File: src/rtl/mig_ui_adapter.sv
// mig_ui_adapter: maps single-word bridge requests onto one-beat MIG 7-series UI write/read transactions.
module mig_ui_adapter #(
    parameter int DATA_W     = 32,
    parameter int ADDR_W     = 27,
    parameter int APP_DATA_W = 128,
    parameter int ADDR_SHIFT = 1
) (
    input  logic                    sys_clk_i,
    input  logic                    sys_reset_i,
    input  logic                    init_calib_complete_i,
    input  logic                    en_i,
    input  logic                    w_en_i,
    input  logic [ADDR_W-1:0]       addr_i,
    input  logic [DATA_W-1:0]       data_i,
    input  logic [DATA_W/8-1:0]     strb_i,
    output logic                    ready_o,
    output logic                    w_ready_o,
    output logic [DATA_W-1:0]       data_o,
    output logic                    valid_o,
    output logic [ADDR_W-1:0]       app_addr_o,
    output logic [2:0]              app_cmd_o,
    output logic                    app_en_o,
    input  logic                    app_rdy_i,
    output logic [APP_DATA_W-1:0]   app_wdf_data_o,
    output logic [APP_DATA_W/8-1:0] app_wdf_mask_o,
    output logic                    app_wdf_wren_o,
    output logic                    app_wdf_end_o,
    input  logic                    app_wdf_rdy_i,
    input  logic [APP_DATA_W-1:0]   app_rd_data_i,
    input  logic                    app_rd_data_valid_i,
    input  logic                    app_rd_data_end_i
);
    localparam int LANES  = APP_DATA_W / DATA_W;
    localparam int SB     = DATA_W / 8;
    localparam int OFF_LO = $clog2(SB);
    localparam int LANE_W = LANES > 1 ? $clog2(LANES) : 1;

    typedef enum logic [1:0] {IDLE, WR, RD_CMD, RD_WAIT} state_t;

    state_t                  state_q, state_d;
    logic                    ready_q, ready_d, valid_q, valid_d;
    logic                    en_q, en_d, wren_q, wren_d;
    logic [DATA_W-1:0]       data_q, data_d;
    logic [ADDR_W-1:0]       addr_q, addr_d, aligned;
    logic [2:0]              cmd_q, cmd_d;
    logic [APP_DATA_W-1:0]   wdata_q, wdata_d;
    logic [APP_DATA_W/8-1:0] mask_q, mask_d, mask_new;
    logic [LANE_W-1:0]       lane_q, lane_d, lane_in;

    assign lane_in = LANES > 1 ? addr_i[OFF_LO +: LANE_W] : '0;
    assign aligned = addr_i & ~ADDR_W'(APP_DATA_W / 8 - 1);

    // Only the selected lane may write; every other byte of the beat is masked.
    always_comb begin
        mask_new = '1;
        for (int k = 0; k < LANES; k++)
            for (int b = 0; b < SB; b++)
                mask_new[k*SB+b] = !(lane_in == LANE_W'(k) && strb_i[b]);
    end

    always_comb begin
        state_d = state_q;
        valid_d = 1'b0;
        en_d    = en_q;
        wren_d  = wren_q;
        data_d  = data_q;
        addr_d  = addr_q;
        cmd_d   = cmd_q;
        wdata_d = wdata_q;
        mask_d  = mask_q;
        lane_d  = lane_q;
        case (state_q)
            IDLE: if (en_i && ready_q) begin
                state_d = w_en_i ? WR : RD_CMD;
                addr_d  = aligned >> ADDR_SHIFT;
                cmd_d   = w_en_i ? 3'b000 : 3'b001;
                en_d    = 1'b1;
                wren_d  = w_en_i;
                wdata_d = {LANES{data_i}};
                mask_d  = mask_new;
                lane_d  = lane_in;
            end
            // Command and write-data halves retire independently.
            WR: begin
                en_d    = en_q && !app_rdy_i;
                wren_d  = wren_q && !app_wdf_rdy_i;
                state_d = (!en_d && !wren_d) ? IDLE : WR;
            end
            RD_CMD: if (app_rdy_i) begin
                en_d    = 1'b0;
                state_d = RD_WAIT;
            end
            RD_WAIT: if (app_rd_data_valid_i) begin
                data_d  = app_rd_data_i[lane_q*DATA_W +: DATA_W];
                valid_d = 1'b1;
                state_d = IDLE;
            end
            default: state_d = IDLE;
        endcase
        ready_d = (state_d == IDLE) && init_calib_complete_i;
    end

    always_ff @(posedge sys_clk_i) begin
        if (sys_reset_i) begin
            state_q <= IDLE;
            ready_q <= 1'b0;
            valid_q <= 1'b0;
            en_q    <= 1'b0;
            wren_q  <= 1'b0;
            data_q  <= '0;
            addr_q  <= '0;
            cmd_q   <= '0;
            wdata_q <= '0;
            mask_q  <= '1;
            lane_q  <= '0;
        end else begin
            state_q <= state_d;
            ready_q <= ready_d;
            valid_q <= valid_d;
            en_q    <= en_d;
            wren_q  <= wren_d;
            data_q  <= data_d;
            addr_q  <= addr_d;
            cmd_q   <= cmd_d;
            wdata_q <= wdata_d;
            mask_q  <= mask_d;
            lane_q  <= lane_d;
        end
    end

    // A single-beat read must always arrive as its own last beat.
    always_ff @(posedge sys_clk_i)
        if (!sys_reset_i && state_q == RD_WAIT && app_rd_data_valid_i)
            assert (app_rd_data_end_i);

    assign ready_o        = ready_q;
    assign w_ready_o      = ready_q;
    assign data_o         = data_q;
    assign valid_o        = valid_q;
    assign app_addr_o     = addr_q;
    assign app_cmd_o      = cmd_q;
    assign app_en_o       = en_q;
    assign app_wdf_data_o = wdata_q;
    assign app_wdf_mask_o = mask_q;
    assign app_wdf_wren_o = wren_q;
    assign app_wdf_end_o  = wren_q;
endmodule

File: config.mk
export PLATFORM = ihp-sg13g2
export DESIGN_NAME = mig_ui_adapter
export DESIGN_NICKNAME = d
export VERILOG_FILES = /design/src/rtl/mig_ui_adapter.sv
export SDC_FILE = /design/constraint.sdc
export NUM_CORES = 1
export LEC_CHECK = 0
export BUFFER_PORTS_ARGS = -buffer_cell sg13g2_buf_2
export CAP_MARGIN = 20
export CORE_MARGIN = 20
export CORE_UTILIZATION = 41
export CTS_CLUSTER_SIZE = 5
export DETAILED_ROUTE_END_ITERATION = 8
export PLACE_DENSITY_LB_ADDON = 0.15
export SYNTH_ARGS = -nofsm -noshare
export SYNTH_HDL_FRONTEND = slang
export SYNTH_SLANG_ARGS = --single-unit
export TNS_END_PERCENT = 10
File: constraint.sdc
create_clock -name sys_clk_i -period 1.1 [get_ports sys_clk_i]
set_input_delay 0.165 -clock sys_clk_i [delete_from_list [all_inputs] [get_ports sys_clk_i]]
set_output_delay 0.165 -clock sys_clk_i [all_outputs]
set_load 0.01 [all_outputs]
==> results of run 1 <==
## repair_timing
item | CTS | global route
gates resized for setup | 5 | 27
endpoints found under the setup margin | 18 | 75
pin swaps | 1 | 4
setup buffers | 3 | 2
## per-stage QoR
stage	setup WS (ns)	TNS, ns	power, mW	instances
3_3_place_gp	-0.0146	-0.0452	6.50	1054
6_report	0.0214	0	9.77	1077
2_1_floorplan	0.0982	0	6.10	729
3_5_place_dp	-0.137	-1.58	6.51	1055
4_1_cts	0.00369	0	9.82	1075
5_1_grt	-0.00690	-0.0434	10.1	1077
## report_power, final
group	switching, mW	total (mW)	internal (mW)
Sequential	0.0462	5.59	5.54
Clock	1.10	3.27	2.18
Combinational	0.411	0.907	0.496
Total	1.55	9.77	8.21
## per-layer routing
metal   vias to the layer above  part of all wire, %
Metal3                       29                   45
Metal1                     2890                    -
Metal5                        -                    0
Metal4                        0                 0.83
Metal2                     2429                   54
## placed cells by master (no fill, tap or decap), drive strengths merged, types with 2 or more instances in the layout
cell,instances
tielo,6
tiehi,112
and4,4
and3,13
inv,35
nand2,116
nor2,24
a22oi,33
a21oi,59
and2,2
mux4,32
dfrbpq,112
o21ai,17
nor2b,4
nand2b,4
buf,497
a221oi,3
## kinds of logic (layout without fill, tap and decap cells)
group | count (synthesis) | after routing | share of synthesized area [%]
AND/OR/NAND/NOR | 169 | 169 | 12.5
other | 2 | 118 | 0.133
buffers and inverters | 184 | 532 | 15.4
multiplexers | 32 | 32 | 11.2
XOR/XNOR | 1 | 1 | 0.133
flip-flops | 112 | 112 | 50.4
AO/OA/AOI/OAI | 113 | 113 | 10.3
## state kept, by name, indices dropped and copies added, names as in the netlist, 2 cells and up
signal and count:
app_wdf_data_o 32, data_o 32, app_addr_o 23, app_wdf_mask_o 16
lane_q 2, state_q 2
## worst max path at each step
stage                           startpoint                          endpoint  slack [ns]  cells after the start
finish               state_q[0]$_SDFF_PP0_   app_wdf_mask_o[15]$_SDFFE_PP1P_        0.02                      7
global route         state_q[0]$_SDFF_PP0_  app_wdf_data_o[125]$_SDFFE_PP0P_      -0.007                      7
CTS                  state_q[0]$_SDFF_PP0_  app_wdf_data_o[109]$_SDFFE_PP0P_       0.004                      7
detailed placement                    en_i  app_wdf_data_o[122]$_SDFFE_PP0P_       -0.14                      9
global placement                      en_i       app_addr_o[12]$_SDFFE_PP0P_       -0.01                      7
floorplan           lane_q[0]$_SDFFE_PP0P_            data_o[0]$_SDFFE_PP0P_         0.1                      5
## cell type report
cell class              instances  area (sq um)
fillers                      1381         10200
flip-flops and latches        112          5490
repair buffers                480          4650
multi-input cells             315          3730
tie cells                     118           856
clock buffers                  17           749
inverters                      35           192
==> flow_metrics.py, run 1 <==
metrics = {
    "yosys": {
        "ys_seq_area_share_pct": 50.4,
        "yosysWarnings": 1,
        "netlist_top_cells_area": "dfrbpq_1, mux4_1, nand2_1",
        "syn_area_sq_um": 10900,
        "post-synth-top-count-cell": "nand2_1",
        "netlist_instances": 613,
        "synth.top_cell.area_share_pct": 50.4,
        "synth_area_per_cell_sq_um": 17.8,
        "yosysTopAreaCell": "dfrbpq_1",
        "synth_common_cells": "nand2_1, buf_1, dfrbpq_1",
        "ys_types": 28,
        "synthFlopType": "dfrbpq_1",
        "synth_seq_cells": 112,
    },
    "critical_path": {
        "crit_buf_inv": 3,
        "rrSetupSlack_ns": 0.02,
        "reg2regPathDepth": 7,
        "cpMaxStageDelayCell": "dfrbpq_2",
        "cp_cell_sequence": "nand3b_1 > nor2_2 > buf_8 > buf_8 > buf_2 > and4_1 > o21ai_1",
        "critical_path_class": "register to register",
        "timing.critical_path.mode_cell": "buf_8",
        "worstPathArrival_ns": 1.26,
        "cp_top_family": "simple AND/OR/NAND/NOR gates",
        "r2r-start": "state_q[0]$_SDFF_PP0_",
        "r2r-end": "app_wdf_mask_o[15]$_SDFFE_PP1P_",
        "critPathMaxStageDelay_ns": 0.19,
        "critPathRequiredTime_ns": 1.28,
        "cp-start-kind": "register",
        "path_max_fanout": 6,
        "crit_path_end_kind": "register",
    },
    "global_routing": {
        "grtUsagemetal3_pct": 15.9,
        "busiest_layer": "Metal2",
        "grt_overflow": 0,
        "grt_usage_pct": 9.83,
        "antenna_found_initial": 0,
        "grt_pass1_vias": 5696,
        "grt_max_degree": 17,
        "grt_use_metal2_pct": 24.3,
        "use_metal4_pct": 0,
        "grt_pass1_wl_mm": 44.9,
    },
    "timing": {
        "tightest_slew_ns": 0.264,
        "final_max_slew_viol_count": 0,
        "clock.fmax_mhz": 927,
        "skew_ns": 0.00431,
        "rsz0062_at_grt": "true",
        "setup_viol": 0,
        "fin_crit_ns": 1.08,
        "fin_crit_sh_pct": 98.1,
        "hold_ws_ns": 0.0312,
        "hold_violations": 0,
        "drv_fanout": 1,
        "maxSlewHeadroom_pct": 89.5,
    },
    "clocking": {
        "cts_hold_buf": 0,
        "htree_levels": 4,
        "cts_tree": "done",
        "clockBufferDepth": 2,
        "insertion_delay_ns": 0.30,
        "cts_buffers": 17,
        "cts.clk_slew.worst_paths_ns": 0.03,
        "clock-sinks": 112,
        "clockRootBuffer": "buf_8",
    },
    "drt": {
        "wl_mm": 31.3,
        "drt_iter0_markers": 246,
        "drt_first_pass_iters": 4,
        "vias": 5348,
        "dr_wl_metal4_um": 260,
        "routed_via_density": 4.97,
        "drtAntennaViolNets": 0,
        "metal3WireLength_mm": 14.2,
        "wl_metal2_mm": 16.8,
        "drcViolationCount": 0,
        "wl_per_cell_um": 29.0,
    },
    "finish": {
        "diodes": 0,
        "drive_gt1_share_pct": 44.3,
        "fin_area_sq_um": 15700,
        "final_core_util_pct": 60.7,
        "nets": 1279,
        "synthToLayoutAreaGrowth_pct": 44.0,
    },
    "hold_path": {
        "hold_start": "sys_reset_i",
        "min_path_cells": 2,
        "hold-path-endpoint": "lane_q[1]$_SDFFE_PP0P_",
        "hp-class": "input port to register",
    },
    "floorplan": {
        "core_sq_um": 25800,
        "tapCellCount": 0,
        "start_util_pct": 42.1,
        "io-pin-count": 412,
        "die_h_um": 203,
        "fp.dieW_um": 203,
        "rows": 42,
        "die_area_sq_um": 41200,
    },
    "placement": {
        "gp_congestion": 0.655,
        "dp_hpwl_mm": 27.1,
        "numPortBuffers": 402,
        "placed_cell_area_sq_um": 14700,
    },
    "power_and_ir_drop": {
        "power_density_nw_per_um2": 623,
        "p_leak_nw": 748,
        "ir_worst_vdd_mv": 16.2,
    },
    "run_status": {
        "status": "complete, but fails checks",
        "violations": "fanout limit",
    },
    "job": {
        "maxCapViolations": 0,
    },
}
Note: power is estimated with default switching activity, not from simulation.
==> run 2: changes to the inputs <==
REMOVE_ABC_BUFFERS = 1   (was default)
==> run 2 against run 1 <==
The run still ends with fanout limit unresolved; register-to-register slack improved by 0.02 ns; sequential power about the same; flip-flop and latch count unchanged; first-iteration DRC count unchanged; largest power group unchanged.
==> flow_metrics.py, run 2 (synthesis results as in run 1) <==
metrics = {
    "run_status": {
        "status": "complete, but fails checks",
        "violations": "fanout limit",
    },
    "finish": {
        "nFillCells": 1384,
        "layout_common_cells": "buf_2, nand2_1, tiehi",
        "drive_gt1_share_pct": 43.5,
        "fin_area_sq_um": 15500,
        "diodes": 0,
        "final_core_util_pct": 60.1,
        "nets": 1276,
        "synthToLayoutAreaGrowth_pct": 42.7,
        "final_common_cell": "buf_2",
    },
    "timing": {
        "hold_ws_ns": 0.0305,
        "tightest_slew_ns": 0.222,
        "setup_viol": 0,
        "fin_crit_ns": 1.06,
        "hold_violations": 0,
        "maxSlewHeadroom_pct": 91.1,
        "clock.fmax_mhz": 944,
        "setup_tns_ns": 0,
        "skew_ns": 0.00232,
        "fin_crit_sh_pct": 96.3,
        "final_max_slew_viol_count": 0,
        "rsz0062_at_grt": "true",
        "drv_fanout": 1,
    },
    "power_and_ir_drop": {
        "ir_worst_vdd_mv": 19.5,
        "power_frac_clock_pct": 33.7,
        "combinationalPowerShare_pct": 9.2,
        "internal_power_mw": 8.20,
        "p_sw_mw": 1.57,
        "p_total_mw": 9.77,
        "power_frac_seq_pct": 57.1,
        "power_switching_share_pct": 16.1,
        "p_leak_nw": 754,
        "power_density_nw_per_um2": 629,
    },
    "critical_path": {
        "worstPathArrival_ns": 1.24,
        "r2r-end": "app_wdf_mask_o[14]$_SDFFE_PP1P_",
        "startpoint": "state_q[0]$_SDFF_PP0_",
        "crit_path_end_kind": "register",
        "cp-start-kind": "register",
        "critPathMaxStageDelay_ns": 0.19,
        "cp.depth": 6,
        "cp_top_family": "simple AND/OR/NAND/NOR gates",
        "crit_end": "app_wdf_mask_o[14]$_SDFFE_PP1P_",
        "cpMaxStageDelayCell": "dfrbpq_2",
        "cp_cell_sequence": "nand3b_1 > nor2_2 > buf_8 > buf_1 > and4_1 > o21ai_1",
        "critical_path_class": "register to register",
        "rrSetupSlack_ns": 0.04,
        "crit_buf_inv": 2,
        "r2r-start": "state_q[0]$_SDFF_PP0_",
        "reg2regPathDepth": 6,
        "critPathRequiredTime_ns": 1.28,
        "path_max_fanout": 8,
    },
    "clocking": {
        "insertion_delay_ns": 0.30,
        "clock-sinks": 112,
        "cts_buffers": 17,
        "cts.clk_slew.worst_paths_ns": 0.03,
        "clockRootBuffer": "buf_8",
        "htree_levels": 4,
        "clockBufferDepth": 2,
        "cts_tree": "done",
    },
    "global_routing": {
        "grt_usage_pct": 9.70,
        "grt_pass1_wl_mm": 44.0,
        "antenna_found_initial": 0,
        "grt_pass1_vias": 5624,
        "grt_max_degree": 17,
        "grt_overflow": 0,
    },
    "drt": {
        "drcViolationCount": 0,
        "drt_iter0_markers": 246,
        "routed_via_density": 4.92,
        "drt_first_pass_iters": 4,
        "wl_per_cell_um": 29.0,
        "wl_mm": 31.2,
        "vias": 5281,
        "drtAntennaViolNets": 0,
    },
    "floorplan": {
        "rows": 42,
        "fp.dieW_um": 203,
        "die_h_um": 203,
        "die_area_sq_um": 41200,
        "tapCellCount": 0,
        "io-pin-count": 412,
        "core_sq_um": 25800,
        "start_util_pct": 42.1,
    },
    "placement": {
        "placed_cell_area_sq_um": 14700,
        "gp_congestion": 0.653,
        "dp_hpwl_mm": 26.8,
        "numPortBuffers": 402,
    },
    "hold_path": {
        "hp-class": "input port to register",
    },
    "job": {
        "maxCapViolations": 0,
    },
}
## run 2: changes by cell type in the layout (fill, tap and decap cells not counted), moves of 3 or more
cell	delta
buf_4	-9
buf_2	+4
buf_1	+5
buf_8	-3
## run 2: routing by layer
metal / wire [um] / vias to the layer above / global-route usage (%) / part of all wire [%]
Metal1: - / 2889 / - / -
Metal2: 17000 / 2350 / 24.4 / 55
Metal3: 13700 / 42 / 15.4 / 44
Metal4: 428 / 0 / 0 / 1.4
Metal5: 0 / - / 0 / 0
## run 2: what timing repair did
item | CTS | global route
hold buffers | 0 | 0
hold endpoints to repair | 0 | 0
resized for setup | 0 | 9
setup endpoints to repair | 0 | 48
setup buffers | 0 | 1
## run 2: how the worst min path moves through the flow
stage,startpoint,endpoint,slack (ns),cells past startpoint
detailed placement,app_addr_o[5]$_SDFFE_PP0P_,app_addr_o[5]$_SDFFE_PP0P_,0.29,2
CTS,app_rdy_i,app_en_o$_SDFFE_PP0P_,0.006,2
floorplan,sys_reset_i,app_addr_o[14]$_SDFFE_PP0P_,0.21,1
global placement,app_addr_o[8]$_SDFFE_PP0P_,app_addr_o[8]$_SDFFE_PP0P_,0.28,2
global route,addr_i[13],app_addr_o[12]$_SDFFE_PP0P_,0.006,3
finish,app_rdy_i,app_en_o$_SDFFE_PP0P_,0.03,2
## run 2: power groups by stage
stage / combinational, mW / sequential (mW) / clock, mW
4_1_cts: 0.889 / 5.58 / 3.37
5_1_grt: 0.973 / 5.59 / 3.51
3_5_place_dp: 0.885 / 5.64 / 0
3_3_place_gp: 0.876 / 5.63 / 0
2_1_floorplan: 0.275 / 5.69 / 0
6_report: 0.897 / 5.59 / 3.29
## run 2: stage by stage
stage / setup WS [ns] / instances
3_3_place_gp: 0.0155 / 1055
5_1_grt: -0.0278 / 1074
6_report: 0.0404 / 1074
4_1_cts: 0.00152 / 1073
2_1_floorplan: -0.692 / 580
3_5_place_dp: -0.0460 / 1056
## run 2: final cells by class
class	count	area, sq um	share of cell area [%]
flip-flops and latches	112	5490	35.3
repair buffers	477	4520	29.1
multi-input cells	315	3720	24.0
tie cells	118	856	5.51
clock buffers	17	749	4.82
inverters	35	192	1.24
==> run 3: changes to the inputs <==
CORE_MARGIN = default   (was 20)
==> run 3 against run 2 <==
The run still ends with fanout limit unresolved; via count shrank 1.6%; final cell count shrank 0.37%; die area is 4.9% lower; critical path depth is 1 higher; global-route usage increased by 0.12 points; first-iteration DRC count is 30% lower; total power shrank 0.20%; sequential share of layout area up 0.38 points; register-to-register slack better by 0.02 ns; flip-flop and latch count unchanged; final area fell by 1.1%; largest cell class unchanged.
==> flow_metrics.py, run 3 (synthesis results as in run 1) <==
metrics = {
    "timing": {
        "hold_ws_ns": 0.0324,
        "skew_ns": 0.00368,
        "final_max_slew_viol_count": 0,
        "setup_viol": 0,
        "fin_ws_ns": 0.0634,
        "clock.fmax_mhz": 965,
        "drv_fanout": 1,
        "maxSlewHeadroom_pct": 92.7,
        "setup_tns_ns": 0,
        "fin_crit_sh_pct": 94.2,
        "rsz0062_at_grt": "true",
        "tightest_slew_ns": 0.184,
        "hold_violations": 0,
        "fin_crit_ns": 1.04,
    },
    "clocking": {
        "clockBufferDepth": 2,
        "clock-sinks": 112,
        "cts.clk_slew.worst_paths_ns": 0.03,
        "clockRootBuffer": "buf_8",
        "htree_levels": 4,
        "cts_tree": "done",
        "insertion_delay_ns": 0.30,
        "cts_buffers": 17,
    },
    "power_and_ir_drop": {
        "power_switching_share_pct": 16.1,
        "internal_power_mw": 8.18,
        "power_frac_clock_pct": 33.9,
        "power_density_nw_per_um2": 635,
        "p_sw_mw": 1.57,
        "combinationalPowerShare_pct": 8.9,
        "power_frac_seq_pct": 57.3,
        "p_leak_nw": 743,
        "ir_worst_vdd_mv": 22.4,
        "p_total_mw": 9.76,
    },
    "run_status": {
        "violations": "fanout limit",
        "status": "complete, but fails checks",
    },
    "finish": {
        "nets": 1272,
        "final_common_cell": "buf_2",
        "nFillCells": 1437,
        "fin_area_sq_um": 15400,
        "diodes": 0,
        "synthToLayoutAreaGrowth_pct": 41.2,
        "layout_common_cells": "buf_2, nand2_1, tiehi",
        "drive_gt1_share_pct": 43.5,
    },
    "placement": {
        "gp_congestion": 0.608,
        "dp_hpwl_mm": 25.9,
        "numPortBuffers": 402,
        "pre_cts_ws_ns": -0.0102,
        "placed_cell_area_sq_um": 14600,
    },
    "drt": {
        "routed_via_density": 4.86,
        "vias": 5196,
        "drt_first_pass_iters": 4,
        "drt_iter0_markers": 171,
        "drtAntennaViolNets": 0,
        "wl_mm": 30.1,
        "wl_per_cell_um": 28.1,
        "drcViolationCount": 0,
    },
    "floorplan": {
        "start_util_pct": 42.3,
        "io-pin-count": 412,
        "rows": 42,
        "tapCellCount": 0,
        "die_h_um": 198,
        "core_sq_um": 25800,
        "fp.dieW_um": 198,
        "die_area_sq_um": 39200,
    },
    "hold_path": {
        "hp-class": "input port to register",
    },
    "job": {
        "maxCapViolations": 0,
    },
    "global_routing": {
        "grt_usage_pct": 9.82,
        "grt_overflow": 0,
        "antenna_found_initial": 0,
        "grt_max_degree": 17,
        "grt_pass1_vias": 5568,
        "grt_pass1_wl_mm": 42.9,
    },
    "critical_path": {
        "crit_path_end_kind": "register",
        "cp-start-kind": "register",
        "rrSetupSlack_ns": 0.06,
        "critPathRequiredTime_ns": 1.27,
        "path_max_fanout": 8,
        "critical_path_class": "register to register",
        "worstPathArrival_ns": 1.21,
    },
}
[run 3: cell count changes in the layout (fill, tap and decap cells not counted), moves of 2 or more]
cell	change
buf_2	+5
buf_4	+4
buf_8	-11
buf_1	-2
[run 3: metal layers]
metal / wire length (um) / track usage (%)
Metal2: 17300 / 25.7
Metal3: 12500 / 14.7
Metal4: 279 / 0
Metal5: 0 / 0
[run 3: power groups by stage]
| stage | Sequential [mW] | Combinational (mW) | Clock (mW) |
|---|---|---|---|
| final | 5.59 | 0.864 | 3.30 |
| after global routing | 5.59 | 0.937 | 3.52 |
| after CTS | 5.59 | 0.857 | 3.37 |
| after detailed placement | 5.64 | 0.853 | 0 |
| after global placement | 5.63 | 0.842 | 0 |
| after floorplan | 5.69 | 0.275 | 0 |
[run 3: cell type report]
cell class	count	area [sq um]	area share, %
sequential	112	5490	35.7
timing repair buffer	473	4350	28.3
multi-input combinational	315	3730	24.3
tie	118	856	5.57
clock buffer	17	749	4.88
inverter	35	192	1.25
[run 3: final timing paths]
path                              startpoint                          end  cells after the start
hold reg to reg   app_addr_o[6]$_SDFFE_PP0P_   app_addr_o[6]$_SDFFE_PP0P_                      2
setup reg to reg       state_q[0]$_SDFF_PP0_  app_addr_o[15]$_SDFFE_PP0P_                      7
setup / recovery       state_q[0]$_SDFF_PP0_  app_addr_o[15]$_SDFFE_PP0P_                      7
hold / removal                     app_rdy_i        app_en_o$_SDFFE_PP0P_                      2
[run 3: timing repair]
action                     CTS  global route
setup endpoints to repair    1            67
gates resized for setup      1            11
setup buffers                0             1
hold buffers                 0             0
[run 3: critical path, stage by stage (launching register included)]
cell and delay (ns):
dfrbpq_1 0.18, nand3b_1 0.17, nor2_2 0.11, buf_8 0.11, buf_1 0.08, buf_4 0.11
nand2_1 0.08, a21oi_2 0.07
[run 3: per-stage QoR]
step                      instances  util [%]
final                          1070      59.7
after global routing           1070      59.7
after CTS                      1069      59.5
after detailed placement       1052      56.6
after global placement         1052      56.6
after floorplan                 580         -
